[config.mk]
export PLATFORM = ihp-sg13g2
export DESIGN_NAME = priority_encoder_8to3
export DESIGN_NICKNAME = d
export VERILOG_FILES = /design/src/rtl/priority_encoder_8to3.sv
export SDC_FILE = /design/constraint.sdc
export NUM_CORES = 1
export LEC_CHECK = 0
export BUFFER_PORTS_ARGS = -buffer_cell sg13g2_buf_2
export CORE_MARGIN = 35
export CORE_UTILIZATION = 55
export DETAILED_ROUTE_END_ITERATION = 10
export PLACE_DENSITY = 0.85
export SKIP_LAST_GASP = 1
export SLEW_MARGIN = 10
export SYNTH_ARGS = -nofsm -noshare
export SYNTH_HDL_FRONTEND = slang
export SYNTH_SLANG_ARGS = --single-unit
[constraint.sdc]
create_clock -name clk -period 2.5 [get_ports clk]
set_input_delay 0.25 -clock clk [delete_from_list [all_inputs] [get_ports clk]]
set_output_delay 0.25 -clock clk [all_outputs]
set_load 0.05 [all_outputs]
[src/rtl/priority_encoder_8to3.sv]
// priority_encoder_8to3: edge-detects up to 8 request lines into a sticky
// pending register and issues their binary indices one at a time, in
// priority order, over a valid/ready handshake.
//
// Ports:
//   clk          rising-edge clock
//   rst          asynchronous, active-high reset
//   enable       1 = capture new events and issue codes, 0 = freeze both
//   req_in[7:0]  request lines, each rising edge is one event
//   ready_in     consumer accepts code_out this cycle
//   code_out     binary index of the issued request (registered)
//   valid_out    code_out is valid (registered)
//   pending_out  current pending register
//   pending_cnt  population count of pending_out (combinational, 0..8)
//   overflow     one-cycle pulse when an event merges into a pending bit
module priority_encoder_8to3 #(
  parameter bit HIGH_FIRST = 1'b1
) (
  input  logic       clk,
  input  logic       rst,
  input  logic       enable,
  input  logic [7:0] req_in,
  input  logic       ready_in,
  output logic [2:0] code_out,
  output logic       valid_out,
  output logic [7:0] pending_out,
  output logic [3:0] pending_cnt,
  output logic       overflow
);

  localparam int unsigned N_REQ  = 8;
  localparam int unsigned CODE_W = 3;
  localparam int unsigned CNT_W  = 4;

  typedef enum logic {
    IDLE,
    PRESENT
  } state_t;

  state_t              state, state_nxt;
  logic [N_REQ-1:0]    req_q;
  logic [N_REQ-1:0]    pending, pending_nxt;
  logic [CODE_W-1:0]   code_nxt;
  logic                valid_nxt;
  logic                overflow_nxt;

  logic [N_REQ-1:0]    ev;
  logic [N_REQ-1:0]    set_mask;
  logic [N_REQ-1:0]    clr_mask;
  logic [CODE_W-1:0]   sel;
  logic                load;

  // Priority select from the registered pending value only.
  always_comb begin
    sel = '0;
    if (HIGH_FIRST) begin
      for (int i = 0; i < int'(N_REQ); i++)
        if (pending[i]) sel = CODE_W'(i);
    end else begin
      for (int i = int'(N_REQ) - 1; i >= 0; i--)
        if (pending[i]) sel = CODE_W'(i);
    end
  end

  // Population count of the pending register.
  always_comb begin
    pending_cnt = '0;
    for (int i = 0; i < int'(N_REQ); i++)
      pending_cnt = pending_cnt + CNT_W'(pending[i]);
  end

  // Next-state, pending update and registered-output values.
  always_comb begin
    state_nxt    = state;
    code_nxt     = code_out;
    valid_nxt    = 1'b0;
    overflow_nxt = 1'b0;
    ev           = req_in & ~req_q;
    set_mask     = enable ? ev : '0;
    // A new code is loaded from IDLE, or back-to-back when the held one is taken.
    load         = enable && (pending != '0) && ((state == IDLE) || ready_in);
    clr_mask     = load ? (N_REQ'(1) << sel) : '0;
    // Set after clear: an event on the bit being loaded re-queues it.
    pending_nxt  = (pending & ~clr_mask) | set_mask;
    overflow_nxt = enable && ((ev & pending & ~clr_mask) != '0);

    if (load) code_nxt = sel;

    case (state)
      IDLE:    if (load) state_nxt = PRESENT;
      PRESENT: if (ready_in && !load) state_nxt = IDLE;
      default: state_nxt = IDLE;
    endcase

    valid_nxt = (state_nxt == PRESENT);
  end

  // State and output registers.
  always_ff @(posedge clk or posedge rst) begin
    if (rst) begin
      state     <= IDLE;
      req_q     <= '0;
      pending   <= '0;
      code_out  <= '0;
      valid_out <= 1'b0;
      overflow  <= 1'b0;
    end else begin
      state     <= state_nxt;
      req_q     <= req_in;
      pending   <= pending_nxt;
      code_out  <= code_nxt;
      valid_out <= valid_nxt;
      overflow  <= overflow_nxt;
    end
  end

  assign pending_out = pending;

endmodule

# ---- Yosys cells after proc, flatten, opt, wreduce, memory -nomap -nowiden
# Cells that the tools add are included.
dict set report classes {
  n_addsub 7
  shift 1
  n_mux 12
  bitwise_logic 8
  n_reduce_logical 8
}
# op count
set ops {}
lappend ops {{8-bit AND} 4}
lappend ops {{4-bit by 1-bit adder with 4-bit output} 4}
lappend ops {{8-bit 2-to-1 mux} 2}
lappend ops {{8-bit NOT} 2}
lappend ops {{8-bit nonzero test} 2}
lappend ops {{3-bit 2-to-1 mux} 5}
lappend ops {{8-bit OR} 1}
lappend ops {{1-bit by 3-bit << shifter with 8-bit output (first input constant)} 1}
lappend ops {{3-bit by 1-bit adder with 4-bit output} 1}
lappend ops {{1-bit logical AND} 4}
lappend ops {{2-bit by 1-bit adder with 3-bit output} 1}
lappend ops {{1-bit 2-to-1 mux} 3}
lappend ops {{1-bit by 1-bit adder with 2-bit output} 1}
lappend ops {{2-bit 2-to-1 mux} 1}
lappend ops {{1-bit one-hot mux with 2 select lines} 1}
lappend ops {{1-bit zero test} 1}
lappend ops {{1-bit logical OR} 1}
lappend ops {{1-bit NOT} 1}
dict set report totals {
  regBits 21
  input_bits 12
  out_inout_bits 17
}

# ---- Depth between registers and ports, before layout
# Gate-level depths: netlist of the first run.
dict set report logic_depth {
  ltp_word 13
  depth_mapped 7
  mapped_depth_nobuf 6
}

# ---- Worst setup path before layout of the first run
# OpenSTA, ideal clock, no wires.
dict set report synth_timing {
  path_kind {reg-to-output}
  start {reg pending[3] (netlist: pending_out[3])}
  end {out pending_cnt[2]}
  arrival_time_ns 2.069
  t_required_ns 2.250
  setup_slack_ns 0.181
  stages_incl_launch_ff 8
  n_path_buf 1
  cell_sequence {dfrbpq_1 buf_16 xnor2_1 xnor2_1 xnor2_1 o21ai_1 nor3_1 a221oi_1}
}
dict set report synth_via {
  elab_chain_cells 5
}
# item line
set synth_rtl {}
lappend synth_rtl {{from (decl)} 42} ;# logic [N_REQ-1:0] pending, pending_nxt;
lappend synth_rtl {{from (signal assigned)} 110} ;# pending <= pending_nxt;
lappend synth_rtl {{3-bit by 1-bit adder with 4-bit output} 69} ;# pending_cnt = pending_cnt + CNT_W'(pending[i]);
lappend synth_rtl {{4-bit by 1-bit adder with 4-bit output (4 in series)} 69}
lappend synth_rtl {{to (decl)} 27} ;# output logic [3:0] pending_cnt,
# Every way passes these cells.

# ---- Final worst setup path of the first run
dict set report layout_timing {
  start {reg pending[0] (netlist: pending_out[0])}
  end {out pending_cnt[2]}
}
dict set report layout_via {
  elab_chain_cells 7
}
# item line
set layout_rtl {}
lappend layout_rtl {{1-bit by 1-bit adder with 2-bit output} 69}
lappend layout_rtl {{2-bit by 1-bit adder with 3-bit output} 69}
lappend layout_rtl {{3-bit by 1-bit adder with 4-bit output} 69}
lappend layout_rtl {{4-bit by 1-bit adder with 4-bit output (4 in series)} 69}
# Every way passes these cells.

==> flow_summary.html, run 1 <==
<table>
<tr><th>Metric</th><th>Value</th></tr>
<tr><th colspan="2">Run status</th></tr>
<tr><td>Outcome</td><td>finished clean</td></tr>
<tr><th colspan="2">Global route</th></tr>
<tr><td>Overall fraction of global-route tracks in use</td><td>approximately 3.7%</td></tr>
<tr><td>Global-route track usage on Metal3</td><td>roughly 5.4%</td></tr>
<tr><td>Metal2 Use GR</td><td>9.845%</td></tr>
<tr><td>Number of antenna violations at the first check in global routing</td><td>0</td></tr>
<tr><td>Wire length of the first global-routing pass</td><td>7.372 mm</td></tr>
<tr><td>Busiest metal layer after global routing</td><td>Metal2</td></tr>
<tr><td>Pin count of the biggest net entering global routing</td><td>9</td></tr>
<tr><td>Number of global-route vias before repair</td><td>1125</td></tr>
<tr><td>Metal4 demand-to-capacity share in global routing</td><td>0%</td></tr>
<tr><td>Total congestion overflow after global routing</td><td>0</td></tr>
<tr><th colspan="2">Placement</th></tr>
<tr><td>Detailed Place HPWL</td><td>3.946 mm</td></tr>
<tr><td>Final RePlAce weighted congestion</td><td>0.5014</td></tr>
<tr><td>Port Buf Inserts</td><td>28</td></tr>
<tr><td>Placed Area</td><td>between 2000 and 3000 um2</td></tr>
<tr><th colspan="2">Timing</th></tr>
<tr><td>Portion of the clock cycle consumed by the worst path in the final layout</td><td>about three quarters</td></tr>
<tr><td>Number of endpoints failing setup at the final stage</td><td>0</td></tr>
<tr><td>RSZ-0062 raised after global routing</td><td>no</td></tr>
<tr><td>Max transition margin</td><td>87.64%</td></tr>
<tr><td>Worst Hold Slack</td><td>between 100 and 150 ps</td></tr>
<tr><td>Hold violation total from the final report</td><td>0</td></tr>
<tr><td>Max Clock Freq</td><td>0.5285 GHz</td></tr>
<tr><td>Sum of negative setup slack</td><td>0 ps</td></tr>
<tr><td>Number of max-fanout violations in the final report</td><td>0</td></tr>
<tr><td>Fin Clk Skew</td><td>between 6 and 7 ps</td></tr>
<tr><td>Time the worst path needs with I/O delays and setup</td><td>between 1500 and 2000 ps</td></tr>
<tr><td>Max-slew violation count</td><td>0</td></tr>
<tr><td>Actual slew at the worst max-slew pin</td><td>around 310 ps</td></tr>
<tr><th colspan="2">Worst setup path</th></tr>
<tr><td>CP cell instances</td><td>inv_1, xnor2_1, xnor2_1, o21ai_1, a21o_1, a221oi_1, buf_2</td></tr>
<tr><td>Cell family with the largest share of critical-path delay</td><td>XOR/XNOR gates</td></tr>
<tr><td>Delay contributed by the slowest stage of the critical path</td><td>between 200 and 300 ps</td></tr>
<tr><td>Startpoint type of the worst setup path</td><td>flip-flop</td></tr>
<tr><td>Type of the worst setup path</td><td>flip-flop to primary output</td></tr>
<tr><td>Critical path data arrival time</td><td>about 1600 ps</td></tr>
<tr><td>Worst-path maximum fanout</td><td>6</td></tr>
<tr><td>Data required, critical path</td><td>2250 ps</td></tr>
<tr><td>Crit-path most repeated cell</td><td>sg13g2_xnor2_1</td></tr>
<tr><td>Buf/Inv on CP</td><td>2</td></tr>
<tr><td>Cell type of the slowest stage on the worst timing path</td><td>sg13g2_xnor2_1</td></tr>
<tr><td>Setup crit end kind</td><td>primary output</td></tr>
<tr><th colspan="2">Pwr</th></tr>
<tr><td>Worst IR drop on VDD</td><td>between 3 and 4 mV</td></tr>
<tr><td>Clock power frac</td><td>between 10% and 20%</td></tr>
<tr><td>Combinational fraction of design power</td><td>between 40% and 50%</td></tr>
<tr><td>Switching component of the power</td><td>about 430 uW</td></tr>
<tr><td>Switching share of power</td><td>between 30% and 40%</td></tr>
<tr><td>Static leakage</td><td>roughly 0.1 uW</td></tr>
<tr><td>Total power density per cell area</td><td>439.8 nW/um2</td></tr>
<tr><td>Internal power</td><td>714.3 uW</td></tr>
<tr><td>Overall power</td><td>1147 uW</td></tr>
<tr><td>Flop pwr share</td><td>45.1%</td></tr>
<tr><th colspan="2">Route</th></tr>
<tr><td>Vias per Instance</td><td>6.128</td></tr>
<tr><td>Routed vias</td><td>1146</td></tr>
<tr><td>Starting DRC count in detailed routing</td><td>55</td></tr>
<tr><td>Drt first pass iters</td><td>4</td></tr>
<tr><td>DRT antenna net count</td><td>0</td></tr>
<tr><td>Average detailed-routed wire length per instance</td><td>roughly 25 um</td></tr>
<tr><td>Post-Route WL</td><td>4.755 mm</td></tr>
<tr><td>DRC errors left</td><td>0</td></tr>
<tr><th colspan="2">Floorplanning</th></tr>
<tr><td>Floorplan die area</td><td>18340 um2</td></tr>
<tr><td>Vertical die dimension</td><td>around 140 um</td></tr>
<tr><td>Die width</td><td>between 100 and 150 um</td></tr>
<tr><td>Std-Cell Rows</td><td>16</td></tr>
<tr><td>Total I/O pin count</td><td>29</td></tr>
<tr><td>Initial Utilization</td><td>about three fifths</td></tr>
<tr><td>Total core area</td><td>3948 um2</td></tr>
<tr><td>Inserted tap cell count</td><td>0</td></tr>
<tr><th colspan="2">Clocking</th></tr>
<tr><td>Total clock buffers created by CTS</td><td>5</td></tr>
<tr><td>Root buffer cell</td><td>sg13g2_buf_2</td></tr>
<tr><td>Post-cts repair resize count</td><td>0</td></tr>
<tr><td>Worst-Skew Late Latency</td><td>approximately 200 ps</td></tr>
<tr><td>TritonCTS sink count</td><td>21</td></tr>
<tr><td>Bufs on Longest Clock Path</td><td>2</td></tr>
<tr><td>Hold_buf cts</td><td>0</td></tr>
<tr><td>Clk slew on worst S/H paths</td><td>roughly 70 ps</td></tr>
<tr><td>Setup Fix Bufs, Post-CTS</td><td>0</td></tr>
<tr><td>TritonCTS clock tree</td><td>done</td></tr>
<tr><td>H-tree levels</td><td>2</td></tr>
<tr><th colspan="2">Layout</th></tr>
<tr><td>Post-route cell area</td><td>roughly 2600 um2</td></tr>
<tr><td>Layout Nets</td><td>198</td></tr>
<tr><td>Layout fillers</td><td>205</td></tr>
<tr><td>Area growth, synth to finish</td><td>10.79%</td></tr>
<tr><td>Share of final-layout standard cells stronger than drive strength 1</td><td>19.79%</td></tr>
<tr><td>Count of inserted antenna diode cells</td><td>0</td></tr>
<tr><th colspan="2">Logic synthesis</th></tr>
<tr><td>Synth Cell Area</td><td>approximately 2400 um2</td></tr>
<tr><td>Synth Net Count</td><td>~160</td></tr>
<tr><td>Portion of the post-synthesis area used by sequential elements</td><td>a little over two fifths</td></tr>
<tr><td>Dominant cells by area after synthesis</td><td>sg13g2_dfrbpq_1, sg13g2_o21ai_1, sg13g2_xnor2_1</td></tr>
<tr><td>Per-instance average area after synthesis</td><td>15.79 um2</td></tr>
<tr><td>Flops &amp; latches, synth</td><td>21</td></tr>
<tr><td>Top cell type by total area after synthesis</td><td>sg13g2_dfrbpq_1</td></tr>
<tr><td>Share of the synthesized area in the top cell type</td><td>between 40% and 50%</td></tr>
<tr><td>Number of distinct library cell variants in the gate-level netlist after synthesis</td><td>30</td></tr>
<tr><td>Number of warning messages in the yosys log</td><td>1</td></tr>
<tr><td>Post-Synthesis Cells</td><td>149</td></tr>
<tr><th colspan="2">Flow run</th></tr>
<tr><td>Maximum capacitance violations</td><td>0</td></tr>
<tr><th colspan="2">Worst hold path</th></tr>
<tr><td>Path type of the worst min-delay path</td><td>primary input to flip-flop</td></tr>
</table>
-- power groups by stage --
stage | sequential (uW) | clock (uW) | combinational [uW]
after floorplan | 580 | 0 | 351
after global placement | 522 | 0 | 509
final | 517 | 116 | 514
after CTS | 517 | 119 | 523
after detailed placement | 524 | 0 | 520
after global routing | 520 | 131 | 555
-- worst register-to-register path, stage by stage, from the launching register on --
cell and delay, ps:
sg13g2_dfrbpq_1 240, sg13g2_buf_1 160, sg13g2_nor4_2 240, sg13g2_nand4_1 220, sg13g2_nor3_1 170, sg13g2_or4_1 140, sg13g2_and4_1 160, sg13g2_a21oi_1 70
-- per-layer routing --
metal	vias to the layer above	part of all wire (%)	wire length [um]
Metal1	598	-	-
Metal5	-	0	0
Metal2	515	56	2665
Metal4	0	3.5	167
Metal3	33	40	1921
-- synth_stat cells --
master and n:
sg13g2_nand4_1 1, sg13g2_nand3b_1 3, sg13g2_mux2_2 3, sg13g2_nor4_2 1, sg13g2_o21ai_1 13, sg13g2_and2_1 6, sg13g2_buf_1 2, sg13g2_nor3_1 3
sg13g2_or4_1 1, sg13g2_xnor2_1 7, sg13g2_nand3_1 7, sg13g2_nor2_1 9, sg13g2_xor2_1 2, sg13g2_buf_2 3, sg13g2_mux2_1 2, sg13g2_and4_1 1
sg13g2_a221oi_1 4, sg13g2_buf_16 1, sg13g2_or2_1 5, sg13g2_a21oi_1 9, sg13g2_nor2b_1 6, sg13g2_nor4_1 1, sg13g2_nand2_1 7, sg13g2_nand2b_1 6
sg13g2_a22oi_1 6, sg13g2_buf_8 2, sg13g2_a21o_1 2, sg13g2_dfrbpq_1 21, sg13g2_inv_1 14, sg13g2_or3_1 1
-- state kept, by name, indices dropped and copies added (netlist names) --
register     count
code_out         3
pending_out      8
state            1
overflow         1
req_q            8
-- logic make-up (layout without fill, tap and decap cells) --
kind of cell / Yosys count / count (layout) / synth area share, %
muxes: 5 / 5 / 4.087
xor gates and xnor gates: 9 / 9 / 5.552
AOI/OAI and AO/OA: 34 / 34 / 14.80
DFF: 21 / 21 / 43.72
buffers and inverters: 22 / 60 / 8.945
and+or+nand+nor: 58 / 58 / 22.90
-- layout by cell type (no fill, tap or decap) --
cell             synthesis  layout
sg13g2_nand2b_1          6       6
sg13g2_dfrbpq_1         21      21
sg13g2_a21o_1            2       2
sg13g2_a22oi_1           6       6
sg13g2_nand4_1           1       1
sg13g2_and4_1            1       1
sg13g2_nor4_2            1       1
sg13g2_a21oi_1           9       9
sg13g2_xor2_1            2       2
sg13g2_mux2_1            2       2
sg13g2_buf_1             2      10
sg13g2_nand3b_1          3       3
sg13g2_o21ai_1          13      13
sg13g2_nor3_1            3       3
sg13g2_a221oi_1          4       4
sg13g2_or2_1             5       5
sg13g2_nor2b_1           6       6
sg13g2_xnor2_1           7       7
sg13g2_or4_1             1       1
sg13g2_and2_1            6       6
sg13g2_or3_1             1       1
sg13g2_nand2_1           7       7
sg13g2_inv_1            14      17
sg13g2_nor4_1            1       1
sg13g2_nand3_1           7       7
sg13g2_nor2_1            9       9
sg13g2_mux2_2            3       3
sg13g2_buf_2             3      33
-- layout make-up --
| type | instances | area, um2 | area share (%) |
|---|---|---|---|
| multi-input cells | 106 | 1114 | 42.73 |
| inverters | 14 | 76.20 | 2.923 |
| clock buffers | 5 | 45.36 | 1.740 |
| flip-flops and latches | 21 | 1029 | 39.46 |
| repair buffers | 38 | 326.6 | 12.53 |
| clock inverters | 3 | 16.33 | 0.6263 |
-- worst paths after layout --
check	from	endpoint	slack, ps	depth (start not counted)
min reg2reg	code_out[2]	code_out[2]	330	2
min	req_in[3]	req_q[3]	130	1
max in group asynchronous	rst	pending_out[3]	1830	3
min in group asynchronous	rst	state	380	2
max reg2reg	pending_out[5]	overflow	970	7
max	pending_out[0]	pending_cnt[2]	610	7
-- stage by stage --
step	instances	worst slack, ps	util, %
floorplan	149	181.5	-
detailed placement	179	859.4	64.48
finish	187	607.8	66.04
CTS	187	617.0	66.04
global route	187	460.3	66.04
global placement	179	930.2	64.48
(Power assumes the default switching activity.)
==> run 2: changes to the inputs <==
--- a/config.mk
+++ b/config.mk
@@ -7,9 +7,9 @@
 export LEC_CHECK = 0
 export BUFFER_PORTS_ARGS = -buffer_cell sg13g2_buf_2
 export CORE_MARGIN = 35
-export CORE_UTILIZATION = 55
+export CORE_UTILIZATION = 50
 export DETAILED_ROUTE_END_ITERATION = 10
-export PLACE_DENSITY = 0.85
+export PLACE_DENSITY = 0.81
 export SKIP_LAST_GASP = 1
 export SLEW_MARGIN = 10
 export SYNTH_ARGS = -nofsm -noshare
==> constraint.sdc (replaced) <==
create_clock -name clk -period 1.5 [get_ports clk]
set_input_delay 0.15 -clock clk [delete_from_list [all_inputs] [get_ports clk]]
set_output_delay 0.15 -clock clk [all_outputs]
set_load 0.05 [all_outputs]
==> run 2 against run 1 <==
Die area increased by 4.8%; clock skew decreased by 2.4 ps; hold slack got worse by 99 ps; combinational power increased by 95%; via count increased by 6.6%; the run now ends with negative setup slack unresolved; critical endpoint unchanged; sequential share of layout area decreased by 2.3 points; setup slack got worse by 720 ps; utilization decreased by 2.3 points; cell count increased by 9.1%.
==> flow_summary.html, run 2 (synthesis results as in run 1) <==
<table>
<tr><th>Metric</th><th>Value</th></tr>
<tr><th colspan="2">Timing</th></tr>
<tr><td>Actual slew at the worst max-slew pin</td><td>223.5 ps (-86.49 ps)</td></tr>
<tr><td>Time the worst path needs with I/O delays and setup</td><td>about 1600 ps</td></tr>
<tr><td>RSZ-0062 raised after global routing</td><td>yes</td></tr>
<tr><td>Number of endpoints failing setup at the final stage</td><td>3 (+3)</td></tr>
<tr><td>Max transition margin</td><td>91.09% (+3.4 points)</td></tr>
<tr><td>Max-slew violation count</td><td>0 (unchanged)</td></tr>
<tr><td>Portion of the clock cycle consumed by the worst path in the final layout</td><td>107.6%</td></tr>
<tr><td>Number of max-fanout violations in the final report</td><td>0 (unchanged)</td></tr>
<tr><td>Worst Hold Slack</td><td>33.01 ps (-99.19 ps)</td></tr>
<tr><td>Max Clock Freq</td><td>around 0.62 GHz</td></tr>
<tr><td>Fin Clk Skew</td><td>3.965 ps (-2.431 ps)</td></tr>
<tr><td>Sum of negative setup slack</td><td>-271.3 ps (-271.3 ps)</td></tr>
<tr><td>Hold violation total from the final report</td><td>0 (unchanged)</td></tr>
<tr><td>Final setup margin</td><td>-113.5 ps (-721.3 ps)</td></tr>
<tr><th colspan="2">Worst setup path</th></tr>
<tr><td>Worst-path maximum fanout</td><td>4 (-2)</td></tr>
<tr><td>Setup crit end kind</td><td>primary output</td></tr>
<tr><td>Cell type of the slowest stage on the worst timing path</td><td>sg13g2_dfrbpq_2</td></tr>
<tr><td>R2R depth</td><td>7 (unchanged)</td></tr>
<tr><td>Data required, critical path</td><td>1350 ps (-900 ps)</td></tr>
<tr><td>Slack of the worst reg-to-reg path</td><td>170 ps (-800 ps)</td></tr>
<tr><td>Delay contributed by the slowest stage of the critical path</td><td>200 ps (-70 ps)</td></tr>
<tr><td>Critical path data arrival time</td><td>1460 ps (-180 ps)</td></tr>
<tr><td>Type of the worst setup path</td><td>flip-flop to primary output</td></tr>
<tr><td>Cell family with the largest share of critical-path delay</td><td>compound AO/OA/AOI/OAI gates</td></tr>
<tr><td>CP cell instances</td><td>xnor2_1, xnor2_1, buf_2, mux2_2, a221oi_1, a21o_1, a221oi_1, buf_4</td></tr>
<tr><td>Startpoint type of the worst setup path</td><td>flip-flop</td></tr>
<tr><td>RR Startpoint</td><td>pending_out[6]</td></tr>
<tr><td>FF-to-FF End</td><td>overflow</td></tr>
<tr><td>Buf/Inv on CP</td><td>2 (unchanged)</td></tr>
<tr><th colspan="2">Placement</th></tr>
<tr><td>Port Buf Inserts</td><td>28 (unchanged)</td></tr>
<tr><td>Final RePlAce weighted congestion</td><td>0.5022 (+0.16%)</td></tr>
<tr><td>Detailed Place HPWL</td><td>4.150 mm (+5.2%)</td></tr>
<tr><td>Cell total after placement</td><td>188 (+5.0%)</td></tr>
<tr><td>Placed Area</td><td>2624 um2 (+3.1%)</td></tr>
<tr><td>Minimum setup slack after placement</td><td>-3.797 ps (-863.2 ps)</td></tr>
<tr><th colspan="2">Clocking</th></tr>
<tr><td>Clk slew on worst S/H paths</td><td>60 ps (about the same)</td></tr>
<tr><td>Hold_buf cts</td><td>0 (unchanged)</td></tr>
<tr><td>Bufs on Longest Clock Path</td><td>2 (unchanged)</td></tr>
<tr><td>Total clock buffers created by CTS</td><td>5 (unchanged)</td></tr>
<tr><td>TritonCTS sink count</td><td>21 (unchanged)</td></tr>
<tr><td>H-tree levels</td><td>2 (unchanged)</td></tr>
<tr><td>Root buffer cell</td><td>sg13g2_buf_2</td></tr>
<tr><td>TritonCTS clock tree</td><td>done</td></tr>
<tr><td>Worst-Skew Late Latency</td><td>200 ps (about the same)</td></tr>
<tr><th colspan="2">Pwr</th></tr>
<tr><td>Static leakage</td><td>0.1122 uW (+14%)</td></tr>
<tr><td>Worst IR drop on VDD</td><td>4.002 mV (+12%)</td></tr>
<tr><td>Total power density per cell area</td><td>740.0 nW/um2 (+68%)</td></tr>
<tr><th colspan="2">Run status</th></tr>
<tr><td>Outcome</td><td>finished, violations left</td></tr>
<tr><td>Violations in the final reports</td><td>negative setup slack</td></tr>
<tr><th colspan="2">Floorplanning</th></tr>
<tr><td>Inserted tap cell count</td><td>0 (unchanged)</td></tr>
<tr><td>Vertical die dimension</td><td>138.6 um (+2.4%)</td></tr>
<tr><td>Initial Utilization</td><td>53.73% (-5.9 points)</td></tr>
<tr><td>Floorplan die area</td><td>19210 um2 (+4.8%)</td></tr>
<tr><td>Total core area</td><td>4380 um2 (+11%)</td></tr>
<tr><td>Total I/O pin count</td><td>29 (unchanged)</td></tr>
<tr><td>Die width</td><td>138.6 um (+2.4%)</td></tr>
<tr><td>Std-Cell Rows</td><td>17 (+1)</td></tr>
<tr><th colspan="2">Layout</th></tr>
<tr><td>Post-route cell area</td><td>2791 um2 (+7.0%)</td></tr>
<tr><td>Layout Nets</td><td>215 (+8.6%)</td></tr>
<tr><td>Most common cell after layout, fill and taps aside</td><td>sg13g2_buf_2</td></tr>
<tr><td>Count of inserted antenna diode cells</td><td>0 (unchanged)</td></tr>
<tr><td>Area growth, synth to finish</td><td>18.58%</td></tr>
<tr><td>Number of standard cells in the final layout excluding fillers</td><td>204 (+9.1%)</td></tr>
<tr><td>Commonest non-fill, non-tap cells in the layout</td><td>sg13g2_buf_2, sg13g2_buf_1, sg13g2_inv_1, sg13g2_dfrbpq_1, sg13g2_o21ai_1</td></tr>
<tr><td>Share of final-layout standard cells stronger than drive strength 1</td><td>23.53% (+3.7 points)</td></tr>
<tr><th colspan="2">Route</th></tr>
<tr><td>Metal3 routed wirelength</td><td>2.000 mm (+4.1%)</td></tr>
<tr><td>DRC errors left</td><td>0 (unchanged)</td></tr>
<tr><td>DRT antenna net count</td><td>0 (unchanged)</td></tr>
<tr><td>Sum of Metal4 wire segment lengths after detailed routing</td><td>157 um (-6.0%)</td></tr>
<tr><td>Average detailed-routed wire length per instance</td><td>25.17 um (-1.0%)</td></tr>
<tr><td>Vias per Instance</td><td>5.990 (-2.3%)</td></tr>
<tr><td>Routed vias</td><td>1222 (+6.6%)</td></tr>
<tr><td>Drt first pass iters</td><td>4 (unchanged)</td></tr>
<tr><td>Sum of routed wire segments on Metal2</td><td>2.976 mm (+12%)</td></tr>
<tr><td>Post-Route WL</td><td>5.134 mm (+8.0%)</td></tr>
<tr><td>Starting DRC count in detailed routing</td><td>78 (+42%)</td></tr>
<tr><th colspan="2">Global route</th></tr>
<tr><td>Pin count of the biggest net entering global routing</td><td>9 (unchanged)</td></tr>
<tr><td>Number of global-route vias before repair</td><td>1193 (+6.0%)</td></tr>
<tr><td>Wire length of the first global-routing pass</td><td>7.819 mm (+6.1%)</td></tr>
<tr><td>Number of antenna violations at the first check in global routing</td><td>0 (unchanged)</td></tr>
<tr><td>Total congestion overflow after global routing</td><td>0 (unchanged)</td></tr>
<tr><td>Overall fraction of global-route tracks in use</td><td>3.669% (-0.024 points)</td></tr>
<tr><th colspan="2">Flow run</th></tr>
<tr><td>Maximum capacitance violations</td><td>0 (unchanged)</td></tr>
<tr><th colspan="2">Worst hold path</th></tr>
<tr><td>Hold-critical path depth</td><td>1 (unchanged)</td></tr>
<tr><td>Path type of the worst min-delay path</td><td>primary input to flip-flop</td></tr>
<tr><td>Hold Path Origin</td><td>req_in[2]</td></tr>
<tr><td>Worst hold endpoint</td><td>req_q[2]</td></tr>
</table>
==> run 2: cell count changes in the layout (fill, tap and decap cells not counted), moves of 2 or more <==
cell,delta
sg13g2_dfrbpq_2,+5
sg13g2_buf_1,+12
sg13g2_dfrbpq_1,-5
sg13g2_buf_2,+2
sg13g2_buf_8,+2
==> run 2: worst max path at each step <==
stage | slack, ps | startpoint | depth (start not counted) | end
floorplan | -340 | pending_out[3] | 7 | pending_cnt[2]
global placement | 80 | pending_out[1] | 7 | pending_cnt[2]
detailed placement | -4 | pending_out[1] | 8 | pending_cnt[2]
CTS | -110 | pending_out[1] | 8 | pending_cnt[2]
global route | -260 | pending_out[1] | 8 | pending_cnt[2]
finish | -110 | pending_out[1] | 8 | pending_cnt[2]
==> run 2: per-layer routing <==
layer	track usage, %	vias to the layer above	part of all wire (%)
Metal3	5.156	31	39
Metal4	0	0	3.1
Metal5	0	-	0
Metal1	-	636	-
Metal2	10.01	555	58
==> run 2: area by class of cell <==
type,instances,area (um2)
clock buffer,5,45.36
clock inverter,3,16.33
fill,243,1589
inverter,14,76.20
multi-input combinational,106,1121
sequential,21,1038
timing repair buffer,55,493.5
==> run 2: report_power, final <==
group          internal (uW)  total (uW)  switching [uW]
Clock                   72.4         192             120
Combinational            408        1000             594
Sequential               827         870            43.4
Total                   1310        2060             757
==> run 2: repair_timing <==
action / CTS / global route
setup endpoints to repair: 3 / 3
setup buffers: 6 / 3
pin swaps: 9 / 4
resized for setup: 11 / 1
hold endpoints to repair: 0 / 0
==> run 2: through the flow <==
step                      utilization [%]  total power [uW]
after floorplan                         -              1559
final                               63.71              2065
after global placement              59.90              1738
after CTS                           63.38              2067
after global routing                63.71              2178
after detailed placement            59.90              1769
==> run 3: changes to the inputs <==
--- a/config.mk
+++ b/config.mk
@@ -7,9 +7,9 @@
 export LEC_CHECK = 0
 export BUFFER_PORTS_ARGS = -buffer_cell sg13g2_buf_2
 export CORE_MARGIN = 35
-export CORE_UTILIZATION = 50
+export CORE_UTILIZATION = 55
 export DETAILED_ROUTE_END_ITERATION = 10
-export PLACE_DENSITY = 0.81
+export PLACE_DENSITY = 0.85
 export SKIP_LAST_GASP = 1
 export SLEW_MARGIN = 10
 export SYNTH_ARGS = -nofsm -noshare
==> constraint.sdc (replaced) <==
create_clock -name clk -period 1.9 [get_ports clk]
set_input_delay 0.19 -clock clk [delete_from_list [all_inputs] [get_ports clk]]
set_output_delay 0.19 -clock clk [all_outputs]
set_load 0.05 [all_outputs]
==> run 3 against run 2 <==
The run now ends clean; cell area decreased by 4.7%; clock skew increased by 2.0 ps; sequential power decreased by 21%; sequential share of layout area increased by 1.6 points; via count decreased by 4.7%; clock power decreased by 22%; hold slack improved by 43 ps; critical endpoint unchanged; largest power group unchanged.
==> flow_summary.html, run 3 (synthesis results as in run 1) <==
<table>
<tr><th>Metric</th><th>Value</th></tr>
<tr><th colspan="2">Route</th></tr>
<tr><td>DRT antenna net count</td><td>0 (unchanged)</td></tr>
<tr><td>Routed vias</td><td>1164 (-4.7%)</td></tr>
<tr><td>Average detailed-routed wire length per instance</td><td>24.69 um (-1.9%)</td></tr>
<tr><td>DRC errors left</td><td>0 (unchanged)</td></tr>
<tr><td>Vias per Instance</td><td>6.063 (+1.2%)</td></tr>
<tr><td>Post-Route WL</td><td>4.741 mm (-7.7%)</td></tr>
<tr><td>Drt first pass iters</td><td>4 (unchanged)</td></tr>
<tr><td>Starting DRC count in detailed routing</td><td>61 (-22%)</td></tr>
<tr><th colspan="2">Worst setup path</th></tr>
<tr><td>CP cell instances</td><td>inv_1, xnor2_1, buf_1, mux2_2, a221oi_1, a21o_1, a221oi_1, buf_2</td></tr>
<tr><td>Startpoint type of the worst setup path</td><td>flip-flop</td></tr>
<tr><td>Critical path data arrival time</td><td>1560 ps (+100 ps)</td></tr>
<tr><td>Setup crit end kind</td><td>primary output</td></tr>
<tr><td>Type of the worst setup path</td><td>flip-flop to primary output</td></tr>
<tr><td>Data required, critical path</td><td>1710 ps (+360 ps)</td></tr>
<tr><td>Worst-path maximum fanout</td><td>5 (+1)</td></tr>
<tr><td>Crit-path most repeated cell</td><td>sg13g2_a221oi_1</td></tr>
<tr><td>Cell type of the slowest stage on the worst timing path</td><td>sg13g2_dfrbpq_1</td></tr>
<tr><td>Delay contributed by the slowest stage of the critical path</td><td>230 ps (+30 ps)</td></tr>
<tr><th colspan="2">Timing</th></tr>
<tr><td>Fin Clk Skew</td><td>5.968 ps (+2.002 ps)</td></tr>
<tr><td>Sum of negative setup slack</td><td>0 ps (+271.3 ps)</td></tr>
<tr><td>Number of endpoints failing setup at the final stage</td><td>0 (-3)</td></tr>
<tr><td>Number of max-fanout violations in the final report</td><td>0 (unchanged)</td></tr>
<tr><td>Hold violation total from the final report</td><td>0 (unchanged)</td></tr>
<tr><td>Max transition margin</td><td>88.33% (-2.8 points)</td></tr>
<tr><td>Actual slew at the worst max-slew pin</td><td>292.6 ps (+69.17 ps)</td></tr>
<tr><td>Time the worst path needs with I/O delays and setup</td><td>approximately 1800 ps</td></tr>
<tr><td>RSZ-0062 raised after global routing</td><td>no</td></tr>
<tr><td>Final setup margin</td><td>146.2 ps (+259.8 ps)</td></tr>
<tr><td>Max Clock Freq</td><td>roughly 0.57 GHz</td></tr>
<tr><td>Max-slew violation count</td><td>0 (unchanged)</td></tr>
<tr><td>Portion of the clock cycle consumed by the worst path in the final layout</td><td>just over 90%</td></tr>
<tr><th colspan="2">Clocking</th></tr>
<tr><td>Bufs on Longest Clock Path</td><td>2 (unchanged)</td></tr>
<tr><td>Root buffer cell</td><td>sg13g2_buf_2</td></tr>
<tr><td>TritonCTS sink count</td><td>21 (unchanged)</td></tr>
<tr><td>Total clock buffers created by CTS</td><td>5 (unchanged)</td></tr>
<tr><td>TritonCTS clock tree</td><td>done</td></tr>
<tr><td>Clk slew on worst S/H paths</td><td>60 ps (about the same)</td></tr>
<tr><td>H-tree levels</td><td>2 (unchanged)</td></tr>
<tr><td>Worst-Skew Late Latency</td><td>200 ps (about the same)</td></tr>
<tr><th colspan="2">Flow run</th></tr>
<tr><td>Maximum capacitance violations</td><td>0 (unchanged)</td></tr>
<tr><th colspan="2">Layout</th></tr>
<tr><td>Most common cell after layout, fill and taps aside</td><td>sg13g2_buf_2</td></tr>
<tr><td>Commonest non-fill, non-tap cells in the layout</td><td>sg13g2_buf_2, sg13g2_dfrbpq_1, sg13g2_inv_1, sg13g2_o21ai_1, sg13g2_buf_1</td></tr>
<tr><td>Count of inserted antenna diode cells</td><td>0 (unchanged)</td></tr>
<tr><td>Area growth, synth to finish</td><td>12.95%</td></tr>
<tr><td>Share of final-layout standard cells stronger than drive strength 1</td><td>21.88% (-1.7 points)</td></tr>
<tr><td>Layout Nets</td><td>203 (-5.6%)</td></tr>
<tr><td>Post-route cell area</td><td>2658 um2 (-4.7%)</td></tr>
<tr><th colspan="2">Placement</th></tr>
<tr><td>Detailed Place HPWL</td><td>3.866 mm (-6.9%)</td></tr>
<tr><td>Placed Area</td><td>2560 um2 (-2.4%)</td></tr>
<tr><td>Port Buf Inserts</td><td>28 (unchanged)</td></tr>
<tr><td>Final RePlAce weighted congestion</td><td>0.4889 (-2.6%)</td></tr>
<tr><td>Minimum setup slack after placement</td><td>275.1 ps (+278.9 ps)</td></tr>
<tr><th colspan="2">Pwr</th></tr>
<tr><td>Total power density per cell area</td><td>578.7 nW/um2 (-22%)</td></tr>
<tr><td>Static leakage</td><td>0.09298 uW (-17%)</td></tr>
<tr><td>Worst IR drop on VDD</td><td>4.104 mV (+2.5%)</td></tr>
<tr><th colspan="2">Global route</th></tr>
<tr><td>Pin count of the biggest net entering global routing</td><td>9 (unchanged)</td></tr>
<tr><td>Number of antenna violations at the first check in global routing</td><td>0 (unchanged)</td></tr>
<tr><td>Overall fraction of global-route tracks in use</td><td>3.533% (-0.14 points)</td></tr>
<tr><td>Wire length of the first global-routing pass</td><td>7.142 mm (-8.7%)</td></tr>
<tr><td>Number of global-route vias before repair</td><td>1106 (-7.3%)</td></tr>
<tr><td>Total congestion overflow after global routing</td><td>0 (unchanged)</td></tr>
<tr><th colspan="2">Floorplanning</th></tr>
<tr><td>Total core area</td><td>3948 um2 (-9.9%)</td></tr>
<tr><td>Initial Utilization</td><td>59.60% (+5.9 points)</td></tr>
<tr><td>Std-Cell Rows</td><td>16 (-1)</td></tr>
<tr><td>Total I/O pin count</td><td>29 (unchanged)</td></tr>
<tr><td>Vertical die dimension</td><td>135.4 um (-2.3%)</td></tr>
<tr><td>Floorplan die area</td><td>18340 um2 (-4.6%)</td></tr>
<tr><td>Die width</td><td>135.4 um (-2.3%)</td></tr>
<tr><td>Inserted tap cell count</td><td>0 (unchanged)</td></tr>
<tr><th colspan="2">Worst hold path</th></tr>
<tr><td>Path type of the worst min-delay path</td><td>primary input to flip-flop</td></tr>
<tr><th colspan="2">Run status</th></tr>
<tr><td>Outcome</td><td>finished clean</td></tr>
</table>
run 3: power breakdown:
part | internal, uW | switching (uW)
clock network | 57.2 | 92.0
logic | 253 | 450
registers | 650 | 35.2
total | 961 | 577
run 3: through the flow:
step | utilization, % | std cells | total power [uW] | hold slack, ps
4_1_cts | 66.41 | 187 | 1531 | 67.55
5_1_grt | 67.33 | 192 | 1619 | 47.44
3_5_place_dp | 64.84 | 179 | 1383 | 287.5
3_3_place_gp | 64.84 | 179 | 1363 | 287.1
6_report | 67.33 | 192 | 1538 | 75.70
2_1_floorplan | - | 149 | 1231 | 222.2
run 3: final cells by class:
cell class	instances	area [um2]
Timing Repair Buffer	43	366.5
Sequential cell	21	1032
Fill cell	214	1290
Inverter	14	76.20
Clock inverter	3	16.33
Clock buffer	5	45.36
Multi-Input combinational cell	106	1121
run 3: timing repair:
action                                  CTS  global route
setup buffers                             0             5
gates resized for setup                   0             0
endpoints found under the setup margin    0             2
hold buffers                              0             0
run 3: path summary, 6_finish.rpt:
path / start / endpoint / slack (ps) / cells past startpoint
setup / recovery: pending_out[0] / pending_cnt[2] / 150 / 8
hold / removal: req_in[3] / req_q[3] / 80 / 1
setup reg to reg: pending_out[6] / overflow / 370 / 7
hold reg to reg: code_out[2] / code_out[2] / 320 / 2
max in group asynchronous: rst / req_q[7] / 1280 / 3
min in group asynchronous: rst / state / 340 / 2
run 3: metal layers:
metal	part of all wire (%)	vias up	routed length (um)	track usage, %
Metal1	-	609	-	-
Metal2	56	523	2642	8.948
Metal3	41	32	1929	5.549
Metal4	3.6	0	169	0
Metal5	0	-	0	0
run 3: critical path: cells and delay by family, from the launching register on:
kind | cells | cell delay, ps
xor+xnor | 1 | 170
flops | 1 | 230
mux | 1 | 180
buf+inv | 3 | 400
compound gates | 3 | 390
